--- config.mk ---
export PLATFORM = ihp-sg13g2
export DESIGN_NAME = alu_arbiter
export DESIGN_NICKNAME = d
export VERILOG_FILES = /design/src/rtl/alu_arbiter.sv
export SDC_FILE = /design/constraint.sdc
export NUM_CORES = 1
export LEC_CHECK = 0
export ABC_CLOCK_PERIOD_IN_PS = 980
export BUFFER_PORTS_ARGS = -buffer_cell sg13g2_buf_2
export CORE_MARGIN = 35
export CORE_UTILIZATION = 50
export CTS_CLUSTER_SIZE = 4
export DETAILED_ROUTE_END_ITERATION = 10
export PLACE_DENSITY = 0.83
export SLEW_MARGIN = 20
export SYNTH_ARGS = -nofsm -noshare
export SYNTH_HDL_FRONTEND = slang
export SYNTH_SLANG_ARGS = --single-unit
--- constraint.sdc ---
create_clock -name clk -period 0.98 [get_ports clk]
set_input_delay 0.098 -clock clk [delete_from_list [all_inputs] [get_ports clk]]
set_output_delay 0.098 -clock clk [all_outputs]
set_load 0.005 [all_outputs]
--- src/rtl/alu_arbiter.sv ---
// alu_arbiter: round-robin share of one multi-cycle ALU between two requesters.
// One op in flight; operands held on the ALU until alu_ready, result returned on rspN.
//
// Ports:
//   clk, rst_n                      clock, async active-low reset
//   reqN_valid/ready/op1/op2/code   request channel N (N=0 execute, N=1 addr/branch)
//   rspN_valid/ready                response channel N
//   rsp_result, rsp_err             result shared by both response channels
//   alu_op1/op2/code                operands and code to the ALU
//   alu_result, alu_ready           ALU completion
//
// Optional feature: define ALU_ARB_TIMEOUT_EN to bound the WAIT state to TIMEOUT
// cycles; on expiry the op completes with rsp_result=0, rsp_err=1.

module alu_arbiter #(
  parameter int WIDTH   = 32,
  parameter int TIMEOUT = 16
) (
  input  logic             clk,
  input  logic             rst_n,
  input  logic             req0_valid,
  output logic             req0_ready,
  input  logic [WIDTH-1:0] req0_op1,
  input  logic [WIDTH-1:0] req0_op2,
  input  logic [2:0]       req0_code,
  input  logic             req1_valid,
  output logic             req1_ready,
  input  logic [WIDTH-1:0] req1_op1,
  input  logic [WIDTH-1:0] req1_op2,
  input  logic [2:0]       req1_code,
  output logic             rsp0_valid,
  input  logic             rsp0_ready,
  output logic             rsp1_valid,
  input  logic             rsp1_ready,
  output logic [WIDTH-1:0] rsp_result,
  output logic             rsp_err,
  output logic [WIDTH-1:0] alu_op1,
  output logic [WIDTH-1:0] alu_op2,
  output logic [2:0]       alu_code,
  input  logic [WIDTH-1:0] alu_result,
  input  logic             alu_ready
);

  if (TIMEOUT < 1) begin : g_bad_timeout
    $error("alu_arbiter: TIMEOUT must be at least 1");
  end

  typedef enum logic [1:0] {
    S_IDLE,
    S_ISSUE,
    S_WAIT,
    S_RESP
  } state_t;

  state_t           state_q, state_d;
  logic             last_grant_q, last_grant_d;
  logic             gnt_q, gnt_d;
  logic [WIDTH-1:0] op1_q, op1_d;
  logic [WIDTH-1:0] op2_q, op2_d;
  logic [2:0]       code_q, code_d;
  logic [WIDTH-1:0] res_q, res_d;
  logic             g0, g1;
  logic             rsp_take;

`ifdef ALU_ARB_TIMEOUT_EN
  localparam int CW = (TIMEOUT > 1) ? $clog2(TIMEOUT) : 1;
  localparam logic [CW-1:0] CNT_MAX = CW'(TIMEOUT - 1);

  logic [CW-1:0] cnt_q, cnt_d;
  logic          err_q, err_d;
`endif

  // Tie goes to the requester that was not granted last.
  always_comb begin
    g0 = req0_valid & (~req1_valid | last_grant_q);
    g1 = req1_valid & ~g0;
  end

  always_comb begin
    rsp_take = gnt_q ? rsp1_ready : rsp0_ready;
  end

  always_comb begin
    state_d      = state_q;
    last_grant_d = last_grant_q;
    gnt_d        = gnt_q;
    op1_d        = op1_q;
    op2_d        = op2_q;
    code_d       = code_q;
    res_d        = res_q;
    req0_ready   = 1'b0;
    req1_ready   = 1'b0;
`ifdef ALU_ARB_TIMEOUT_EN
    cnt_d        = cnt_q;
    err_d        = err_q;
`endif
    unique case (state_q)
      S_IDLE: begin
        if (g0 | g1) begin
          req0_ready   = g0;
          req1_ready   = g1;
          gnt_d        = g1;
          last_grant_d = g1;
          op1_d        = g1 ? req1_op1 : req0_op1;
          op2_d        = g1 ? req1_op2 : req0_op2;
          code_d       = g1 ? req1_code : req0_code;
          state_d      = S_ISSUE;
        end
      end
      S_ISSUE: begin
        // alu_ready may still reflect the previous op here.
        state_d = S_WAIT;
`ifdef ALU_ARB_TIMEOUT_EN
        cnt_d   = '0;
`endif
      end
      S_WAIT: begin
        if (alu_ready) begin
          res_d   = alu_result;
          state_d = S_RESP;
`ifdef ALU_ARB_TIMEOUT_EN
          err_d   = 1'b0;
`endif
        end
`ifdef ALU_ARB_TIMEOUT_EN
        else if (cnt_q == CNT_MAX) begin
          res_d   = '0;
          err_d   = 1'b1;
          state_d = S_RESP;
        end else begin
          cnt_d = cnt_q + 1'b1;
        end
`endif
      end
      S_RESP: begin
        if (rsp_take) begin
          state_d = S_IDLE;
        end
      end
      default: begin
        state_d = S_IDLE;
      end
    endcase
  end

  always_ff @(posedge clk or negedge rst_n) begin
    if (!rst_n) begin
      state_q      <= S_IDLE;
      last_grant_q <= 1'b1;
      gnt_q        <= 1'b0;
      op1_q        <= '0;
      op2_q        <= '0;
      code_q       <= 3'h0;
      res_q        <= '0;
    end else begin
      state_q      <= state_d;
      last_grant_q <= last_grant_d;
      gnt_q        <= gnt_d;
      op1_q        <= op1_d;
      op2_q        <= op2_d;
      code_q       <= code_d;
      res_q        <= res_d;
    end
  end

`ifdef ALU_ARB_TIMEOUT_EN
  always_ff @(posedge clk or negedge rst_n) begin
    if (!rst_n) begin
      cnt_q <= '0;
      err_q <= 1'b0;
    end else begin
      cnt_q <= cnt_d;
      err_q <= err_d;
    end
  end

  assign rsp_err = err_q;
`else
  assign rsp_err = 1'b0;
`endif

  assign rsp0_valid = (state_q == S_RESP) & ~gnt_q;
  assign rsp1_valid = (state_q == S_RESP) &  gnt_q;
  assign rsp_result = res_q;
  assign alu_op1    = op1_q;
  assign alu_op2    = op2_q;
  assign alu_code   = ((state_q == S_ISSUE) | (state_q == S_WAIT)) ? code_q : 3'h0;

endmodule

==> results of run 1 <==
layout by cell type (no fill, tap or decap):
cell type / n
buf_2: 314
inv_1: 10
or2_1: 3
a221oi_1: 67
nand2_1: 1
nand3b_1: 1
nand2b_1: 2
nand2_2: 2
dfrbpq_2: 3
tielo: 1
buf_16: 34
xor2_1: 1
dlygate4sd3_1: 95
buf_1: 75
and2_1: 72
dfrbpq_1: 100
inv_2: 1
mux2_1: 33
a21oi_1: 135
nor2b_1: 1
a21oi_2: 1
nor2_1: 1
nor2_2: 3
buf_4: 11
buf_8: 30
o21ai_1: 73
metrics by stage:
step                utilization  hold slack [ns]  instance area (um^2)
global route              0.826          -0.0167                 16800
global placement          0.660            0.271                 13400
floorplan                     -            0.195                 10500
CTS                       0.786          0.00203                 15900
detailed placement        0.660            0.272                 13400
finish                    0.826          0.00635                 16800
final cells by class:
class | instances | area (um^2)
tie cells | 1 | 7.26
fillers | 638 | 3520
clock buffers | 17 | 749
repair buffers | 542 | 6600
clock inverters | 9 | 49.0
flip-flops and latches | 103 | 5050
inverters | 2 | 12.7
multi-input cells | 396 | 4280
path summary, 6_finish.rpt:
check	endpoint	slack (ns)	depth (start not counted)
min in group asynchronous	rsp_result[22]	0.11	1
max reg2reg	alu_op2[8]	-0.15	7
max	alu_op2[8]	-0.15	7
min reg2reg	code_q[2]	0.28	2
min	rsp_result[10]	0.006	2
max in group asynchronous	alu_op1[26]	0.08	5
metal layers:
metal | up-vias | global-route usage
Metal1 | 3211 | -
Metal2 | 3589 | 0.274
Metal3 | 584 | 0.176
Metal4 | 14 | 0.00502
Metal5 | - | 0
sequential cells by signal, summed over array words and instances, names as in the netlist:
name / count
alu_op1: 32
alu_op2: 32
rsp_result: 32
code_q: 3
state_q: 2
gnt_q: 1
last_grant_q: 1
power by group through the flow:
stage | registers (mW) | clock network, mW | logic, mW
after global placement | 9.21 | 0 | 5.77
final | 9.47 | 3.82 | 8.04
after floorplan | 9.16 | 0 | 3.08
after detailed placement | 9.30 | 0 | 5.94
after global routing | 9.55 | 3.96 | 8.57
after CTS | 9.28 | 3.76 | 6.54
worst max-delay path: cells and delay by family, from the launching register on:
| kind | cells | cell delay (ns) |
|---|---|---|
| buf+inv | 4 | 0.35 |
| flops | 1 | 0.21 |
| compound gates | 2 | 0.33 |
| simple gates | 1 | 0.12 |
repair_timing:
action                     CTS  global route
hold endpoints to repair    92             3
resized for setup           32            63
setup buffers                9            12
pin swaps                   44            47
setup endpoints to repair    8           109
hold buffers                92             3
cell families (layout without fill, tap and decap cells):
logic type	after synthesis	in the layout	share of synthesized area
compound gates	276	276	0.272
flops	103	103	0.479
buf+inv	79	570	0.117
mux	33	33	0.0568
simple gates	86	86	0.0735
xor+xnor	1	1	0.00138
other cells	1	1	0.000688
==> results.sh, run 1 <==
export IMPL_status="finished with violations"
export IMPL_violations="fanout limit, setup timing"
export IMPL_end_kind="flop"
export IMPL_powerDensity_nw_per_um2=1270
export IMPL_viasPerCell=6.91
export IMPL_power_switching_mw=6.00
export IMPL_sw_frac_of_total=0.281
export IMPL_grt_max_degree=17
export IMPL_synth_top_area_cell="dfrbpq_1"
export IMPL_tightestPinTransition_ns=0.265
export IMPL_first_iter_violations=778
export IMPL_track_usage=0.111
export IMPL_period_share=1.16
export IMPL_io_buffers=275
export IMPL_p_leak_nw=431
export IMPL_drtAntennaViolNets=0
export IMPL_fin_nets=1236
export IMPL_wl_metal2_mm=21.1
export IMPL_yosysWarnings=1
export IMPL_period_needed_ns=1.13
export IMPL_cts_tree="built"
export IMPL_highest_layer="Metal5"
export IMPL_path_max_fanout=7
export IMPL_slowest_delay_ns=0.21
export IMPL_drc_errors=0
export IMPL_dp_cells=929
export IMPL_path_clk_slew_ns=0.03
export IMPL_yosys_top_cells_count="136 x a21oi_1, 103 x dfrbpq_1, 73 x o21ai_1"
export IMPL_nWellTaps=0
export IMPL_wire_per_inst_um=42.1
export IMPL_finalNonFillerCells=1070
export IMPL_num_rows=37
export IMPL_power_mw=21.3
export IMPL_wl_metal4_mm=4.08
export IMPL_cts_max_level=4
export IMPL_n_antenna_cell=0
export IMPL_start_util=0.520
export IMPL_syn_area_um2=10500
export IMPL_die_height_um=215
export IMPL_min_from="alu_result[10]"
export IMPL_syn_nets=752
export IMPL_critPathSlowestCell="dfrbpq_2"
export IMPL_rsz0062_at_grt="true"
export IMPL_vdd_drop_max_uv=16800
export IMPL_cp_start_kind="flop"
export IMPL_finalSetupViolations=79
export IMPL_layout_drive_gt1_share=0.373
export IMPL_clockBufferDepth=2
export IMPL_syn_to_final_growth_pct=58.9
export IMPL_pwr_share_clk=0.179
export IMPL_ys_seq_elements=103
export IMPL_clock_skew_ns=0.0106
export IMPL_grt_pass1_wl_mm=56.4
export IMPL_setup_tns_ns=-4.65
export IMPL_fp_dieW_um=215
export IMPL_synth_cell_types=22
export IMPL_cpMostUsedCell="buf_16"
export IMPL_synthFlopType="dfrbpq_1"
export IMPL_required_ns=1.14
export IMPL_drv_fanout=1
export IMPL_die_area_um2=46300
export IMPL_combPwrFrac=0.377
export IMPL_grt_pass1_vias=6749
export IMPL_globalRouteOverflowTotal=0
export IMPL_place_ws_ns=-0.239
export IMPL_io_pins=277
export IMPL_clkLatencyLatePin_ns=0.30
export IMPL_finalHoldViolCount=0
export IMPL_cts_made_buffers=17
export IMPL_cp_startpoint="state_q[1]"
export IMPL_crit_chain="buf_1 -> or2_1 -> buf_2 -> buf_16 -> buf_16 -> a221oi_1 -> a21oi_1"
export IMPL_routed_wl_metal3_mm=19.7
export IMPL_max_freq_mhz=881
export IMPL_intPower_mw=15.3
export IMPL_worst_hold_path_type="in2reg"
export IMPL_crit_arrival_ns=1.29
export IMPL_final_max_slew_viol_count=0
export IMPL_core_area_um2=20300
export IMPL_timing_rr_start="state_q[1]"
export IMPL_synth_top_area_frac=0.479
export IMPL_avgSynthCellArea_um2=18.2
export IMPL_path_class="reg2reg"
export IMPL_synth_most_common_cell="a21oi_1"
export IMPL_gp_congestion=0.627
export IMPL_hpwlAfterDp_mm=29.2
export IMPL_antenna_found_initial=0
export IMPL_drtPass1Iterations=5
export IMPL_wl_mm=45.0
export IMPL_cts_sinks=103
export IMPL_seqPwrFrac=0.444
export IMPL_setup_slack_ns=-0.155
export IMPL_yosysSeqAreaShare=0.479
export IMPL_drv_cap=0
export IMPL_num_vias=7398
export IMPL_cts_root_buf="buf_8"
export IMPL_synthTopCellsByArea="dfrbpq_1 48%, a21oi_1 12%, a221oi_1 9.2%"
export IMPL_slew_headroom=0.894
export IMPL_synth_cells=579
Note: power is estimated with default switching activity, not from simulation.
==> run 2, diff against run 1 <==
--- a/config.mk
+++ b/config.mk
@@ -12,6 +12,7 @@
 export CTS_CLUSTER_SIZE = 4
 export DETAILED_ROUTE_END_ITERATION = 10
 export PLACE_DENSITY = 0.83
+export SETUP_SLACK_MARGIN = 0.05
 export SLEW_MARGIN = 20
 export SYNTH_ARGS = -nofsm -noshare
 export SYNTH_HDL_FRONTEND = slang
==> results.sh, run 2 (synthesis results as in run 1) <==
export IMPL_hpwlAfterDp_mm=29.2
export IMPL_max_freq_mhz=879
export IMPL_start_util=0.520
export IMPL_final_area_um2=16700
export IMPL_min_to="alu_op1[0]"
export IMPL_clock_skew_ns=0.00671
export IMPL_wl_metal4_mm=4.23
export IMPL_dp_cells=929
export IMPL_first_iter_violations=734
export IMPL_cp_start_kind="flop"
export IMPL_cts_sinks=103
export IMPL_track_usage=0.114
export IMPL_finalNonFillerCells=1081
export IMPL_tightestPinTransition_ns=0.255
export IMPL_syn_to_final_growth_pct=58.6
export IMPL_drv_cap=0
export IMPL_path_max_fanout=8
export IMPL_die_area_um2=46300
export IMPL_layout_drive_gt1_share=0.370
export IMPL_vdd_drop_max_uv=17500
export IMPL_viasPerCell=6.86
export IMPL_drc_errors=0
export IMPL_routed_wl_metal3_mm=20.2
export IMPL_end_kind="flop"
export IMPL_path_class="reg2reg"
export IMPL_combPwrFrac=0.375
export IMPL_fill_cells=653
export IMPL_place_ws_ns=-0.239
export IMPL_power_switching_mw=6.17
export IMPL_io_buffers=275
export IMPL_drv_fanout=1
export IMPL_final_max_slew_viol_count=0
export IMPL_core_area_um2=20300
export IMPL_p_leak_nw=427
export IMPL_wl_metal2_mm=21.1
export IMPL_finalHoldViolCount=0
export IMPL_reg2reg_to="alu_op2[2]"
export IMPL_fp_dieW_um=215
export IMPL_fin_nets=1247
export IMPL_required_ns=1.12
export IMPL_clkLatencyLatePin_ns=0.30
export IMPL_cts_max_level=4
export IMPL_grt_max_degree=17
export IMPL_die_height_um=215
export IMPL_num_rows=37
export IMPL_slew_headroom=0.898
export IMPL_path_clk_slew_ns=0.03
export IMPL_finalSetupViolations=99
export IMPL_gp_congestion=0.627
export IMPL_intPower_mw=15.2
export IMPL_drtAntennaViolNets=0
export IMPL_n_antenna_cell=0
export IMPL_io_pins=277
export IMPL_period_share=1.16
export IMPL_layout_commonest_cell="buf_2"
export IMPL_clockBufferDepth=2
export IMPL_fin_util=0.825
export IMPL_status="finished with violations"
export IMPL_violations="fanout limit, setup timing"
export IMPL_period_needed_ns=1.14
export IMPL_sw_frac_of_total=0.288
export IMPL_cts_root_buf="buf_8"
export IMPL_seqPwrFrac=0.445
export IMPL_antenna_found_initial=0
export IMPL_crit_arrival_ns=1.28
export IMPL_worst_hold_path_type="in2reg"
export IMPL_cts_made_buffers=17
export IMPL_num_vias=7415
export IMPL_reg2reg_depth=7
export IMPL_powerDensity_nw_per_um2=1280
export IMPL_timing_rr_start="state_q[1]"
export IMPL_layout_common_cells="314 x buf_2, 129 x a21oi_1, 100 x dfrbpq_1"
export IMPL_globalRouteOverflowTotal=0
export IMPL_drtPass1Iterations=5
export IMPL_nWellTaps=0
export IMPL_grt_pass1_wl_mm=57.6
export IMPL_postPlaceCellArea_um2=13400
export IMPL_cts_tree="built"
export IMPL_wire_per_inst_um=42.3
export IMPL_regToRegSetupSlack_ns=-0.16
export IMPL_whs_ns=0.00814
export IMPL_grt_pass1_vias=6816
export IMPL_rsz0062_at_grt="true"
export IMPL_setup_slack_ns=-0.157
export IMPL_hold_path_cell_count=3
export IMPL_wl_mm=45.7
export IMPL_pwr_share_clk=0.179
export IMPL_min_from="req0_op1[0]"
run 2: worst max-delay path by stage:
stage | startpoint | end | slack [ns]
2_1_floorplan | last_grant_q | alu_op2[10] | 0.15
3_3_place_gp | req1_valid | alu_op1[19] | -0.006
3_5_place_dp | rst_n | alu_op1[26] | -0.24
4_1_cts | state_q[1] | alu_code[2] | -0.13
5_1_grt | state_q[1] | req1_ready | -0.20
6_report | state_q[1] | alu_op2[2] | -0.16
run 2: power by group through the flow:
stage	Combinational (mW)	Clock, mW	Sequential [mW]
4_1_cts	6.94	3.76	9.28
2_1_floorplan	3.08	0	9.16
3_5_place_dp	5.94	0	9.30
3_3_place_gp	5.77	0	9.21
5_1_grt	8.56	3.98	9.60
6_report	8.03	3.83	9.53
run 2: timing repair:
item / 4_1_cts / 5_1_grt
pin swaps: 73 / 19
setup endpoints to repair: 45 / 104
hold endpoints to repair: 90 / 4
setup buffers: 13 / 21
hold buffers: 90 / 4
resized for setup: 51 / 47
run 2: cell type report:
class | instances | area (um^2) | share of cell area
Tie cell | 1 | 7.26 | 0.000434
Multi-Input combinational cell | 396 | 4310 | 0.258
Clock buffer | 17 | 749 | 0.0448
Sequential cell | 103 | 5050 | 0.302
Timing Repair Buffer | 553 | 6540 | 0.391
Inverter | 2 | 12.7 | 0.000760
Clock inverter | 9 | 49.0 | 0.00293
run 2: per-layer routing:
metal   track usage  share of wire  vias to the layer above
Metal1            -              -                     3225
Metal2        0.279           0.46                     3551
Metal3        0.180           0.44                      614
Metal4      0.00615          0.093                       25
Metal5            0         0.0029                        -
run 2: worst max-delay path, cell delays in order, from the launching register on:
cell and delay (ns):
dfrbpq_2 0.20, buf_1 0.07, or2_1 0.13, buf_2 0.11
buf_16 0.09, buf_16 0.08, a221oi_1 0.12, a21oi_1 0.18
run 2: metrics by stage:
stage,setup TNS [ns],total power [mW]
floorplan,0,12.2
global placement,-0.00623,15.0
detailed placement,-5.92,15.2
CTS,-1.95,20.0
global route,-11.83,22.1
finish,-6.46,21.4
==> run 3, diff against run 2 <==
--- a/config.mk
+++ b/config.mk
@@ -5,13 +5,16 @@
 export SDC_FILE = /design/constraint.sdc
 export NUM_CORES = 1
 export LEC_CHECK = 0
-export ABC_CLOCK_PERIOD_IN_PS = 980
+export ABC_CLOCK_PERIOD_IN_PS = 1400
 export BUFFER_PORTS_ARGS = -buffer_cell sg13g2_buf_2
+export CAP_MARGIN = 20
+export CELL_PAD_IN_SITES_DETAIL_PLACEMENT = 0
+export CELL_PAD_IN_SITES_GLOBAL_PLACEMENT = 2
 export CORE_MARGIN = 35
-export CORE_UTILIZATION = 50
+export CORE_UTILIZATION = 34
 export CTS_CLUSTER_SIZE = 4
 export DETAILED_ROUTE_END_ITERATION = 10
-export PLACE_DENSITY = 0.83
+export PLACE_DENSITY_LB_ADDON = 0.1
 export SETUP_SLACK_MARGIN = 0.05
 export SLEW_MARGIN = 20
 export SYNTH_ARGS = -nofsm -noshare
==> constraint.sdc (replaced) <==
create_clock -name clk -period 1.4 [get_ports clk]
set_input_delay 0.14 -clock clk [delete_from_list [all_inputs] [get_ports clk]]
set_output_delay 0.14 -clock clk [all_outputs]
set_load 0.005 [all_outputs]
==> results.sh, run 3 (synthesis results as in run 1) <==
export IMPL_drtAntennaViolNets=0
export IMPL_hpwlAfterDp_mm=31.2
export IMPL_worst_hold_path_type="in2reg"
export IMPL_fin_util=0.473
export IMPL_drv_fanout=1
export IMPL_drtPass1Iterations=4
export IMPL_final_seq_area_um2=5050
export IMPL_nWellTaps=0
export IMPL_die_height_um=246
export IMPL_powerDensity_nw_per_um2=923
export IMPL_layout_drive_gt1_share=0.340
export IMPL_n_antenna_cell=0
export IMPL_cts_sinks=103
export IMPL_sw_frac_of_total=0.266
export IMPL_end_kind="output pin"
export IMPL_antenna_found_initial=0
export IMPL_path_class="reg2out"
export IMPL_intPower_mw=9.57
export IMPL_violations="fanout limit"
export IMPL_wl_mm=36.7
export IMPL_final_max_slew_viol_count=0
export IMPL_period_needed_ns=1.25
export IMPL_die_area_um2=60600
export IMPL_finalSetupViolations=0
export IMPL_io_buffers=275
export IMPL_fp_dieW_um=246
export IMPL_setup_tns_ns=0
export IMPL_start_util=0.353
export IMPL_io_pins=277
export IMPL_cts_made_buffers=17
export IMPL_metal4_usage=0.0000699
export IMPL_clkLatencyLatePin_ns=0.30
export IMPL_cp_start_kind="flop"
export IMPL_core_area_um2=29900
export IMPL_viasPerCell=6.03
export IMPL_drc_errors=0
export IMPL_max_freq_mhz=797
export IMPL_track_usage=0.0768
export IMPL_path_clk_slew_ns=0.03
export IMPL_multi_input_area_um2=4270
export IMPL_first_iter_violations=230
export IMPL_layout_common_cells="300 x buf_2, 136 x a21oi_1, 105 x buf_1"
export IMPL_globalRouteOverflowTotal=0
export IMPL_grt_pass1_wl_mm=51.2
export IMPL_period_share=0.896
export IMPL_drv_cap=0
export IMPL_clockBufferDepth=2
export IMPL_status="finished with violations"
export IMPL_layout_commonest_cell="buf_2"
export IMPL_cts_max_level=4
export IMPL_num_rows=45
export IMPL_use_metal3=0.141
export IMPL_finalHoldViolCount=0
export IMPL_path_max_fanout=8
export IMPL_tightestPinTransition_ns=0.445
export IMPL_required_ns=1.26
export IMPL_rsz0062_at_grt="false"
export IMPL_combPwrFrac=0.300
export IMPL_cts_root_buf="buf_8"
export IMPL_slew_headroom=0.823
export IMPL_grt_max_degree=17
export IMPL_vdd_drop_max_uv=7120
export IMPL_finalNonFillerCells=962
export IMPL_cts_tree="built"
export IMPL_seqPwrFrac=0.498
export IMPL_power_switching_mw=3.46
export IMPL_p_leak_nw=1080
export IMPL_grt_pass1_vias=6295
export IMPL_syn_to_final_growth_pct=34.0
export IMPL_clock_skew_ns=0.00961
export IMPL_pwr_share_clk=0.201
export IMPL_gp_congestion=0.604
export IMPL_wire_per_inst_um=38.1
export IMPL_dp_cells=913
export IMPL_fin_nets=1128
export IMPL_num_vias=5801
export IMPL_fill_cells=1831
export IMPL_crit_arrival_ns=1.11
export IMPL_grt_metal2_usage=0.168
export IMPL_grt_busiest_layer="Metal2"
-- run 3: changes by cell type in the layout (fill, tap and decap cells not counted), moves of 2 or more --
cell	delta
a21oi_2	-7
buf_4	-9
buf_8	-23
dlygate4sd3_1	-71
nand2_2	-2
buf_16	-15
nand2_1	+2
dfrbpq_1	+3
dfrbpq_2	-3
buf_1	+13
a21oi_1	+7
buf_2	-14
-- run 3: worst max-delay path, cell delays in order (launching register included) --
cell and delay (ns):
dfrbpq_1 0.22, nand2b_2 0.16, buf_1 0.12, nand2_1 0.10
nor2_2 0.11, buf_2 0.11
-- run 3: worst paths after layout --
check,end,startpoint,depth (start not counted),slack (ns)
max in group asynchronous,alu_op1[14],rst_n,4,0.78
worst min register to register,alu_op1[19],alu_op1[19],2,0.28
min in group asynchronous,alu_op2[21],rst_n,1,0.11
worst min-delay path,alu_op2[15],req0_op2[15],3,0.02
worst max register to register,rsp_result[29],state_q[1],3,0.15
worst max-delay path,req1_ready,last_grant_q,5,0.15
-- run 3: layout make-up --
cell class | instances | share of cell area
Sequential cell | 103 | 0.357
Multi-Input combinational cell | 396 | 0.302
Timing Repair Buffer | 434 | 0.283
Clock buffer | 17 | 0.0531
Clock inverter | 9 | 0.00347
Inverter | 2 | 0.000899
Tie cell | 1 | 0.000514
-- run 3: metrics by stage --
stage | total power, mW | setup slack (ns) | hold slack, ns | area [um^2]
finish | 13.0 | 0.146 | 0.0217 | 14100
detailed placement | 10.5 | 0.159 | 0.274 | 12900
global placement | 10.4 | 0.242 | 0.273 | 12900
floorplan | 8.57 | 0.570 | 0.237 | 10500
global route | 13.8 | 0.0618 | 0.00125 | 14100
CTS | 13.1 | 0.0576 | 0.00213 | 13900
-- run 3: timing repair --
action / in CTS / in global routing
setup buffers: 0 / 0
hold buffers: 13 / 10
hold endpoints to repair: 13 / 10
gates resized for setup: 0 / 2
endpoints found under the setup margin: 0 / 1
-- run 3: metal layers --
metal	up-vias	routed length, um
Metal5	-	5
Metal4	2	246
Metal3	72	18700
Metal2	2736	17700
Metal1	2991	-
-- run 3: power by group through the flow --
stage / clock (mW) / sequential (mW) / combinational [mW]
final: 2.63 / 6.50 / 3.91
after global routing: 2.78 / 6.61 / 4.36
after CTS: 2.67 / 6.51 / 3.96
after detailed placement: 0 / 6.52 / 3.93
after global placement: 0 / 6.49 / 3.89
after floorplan: 0 / 6.41 / 2.16
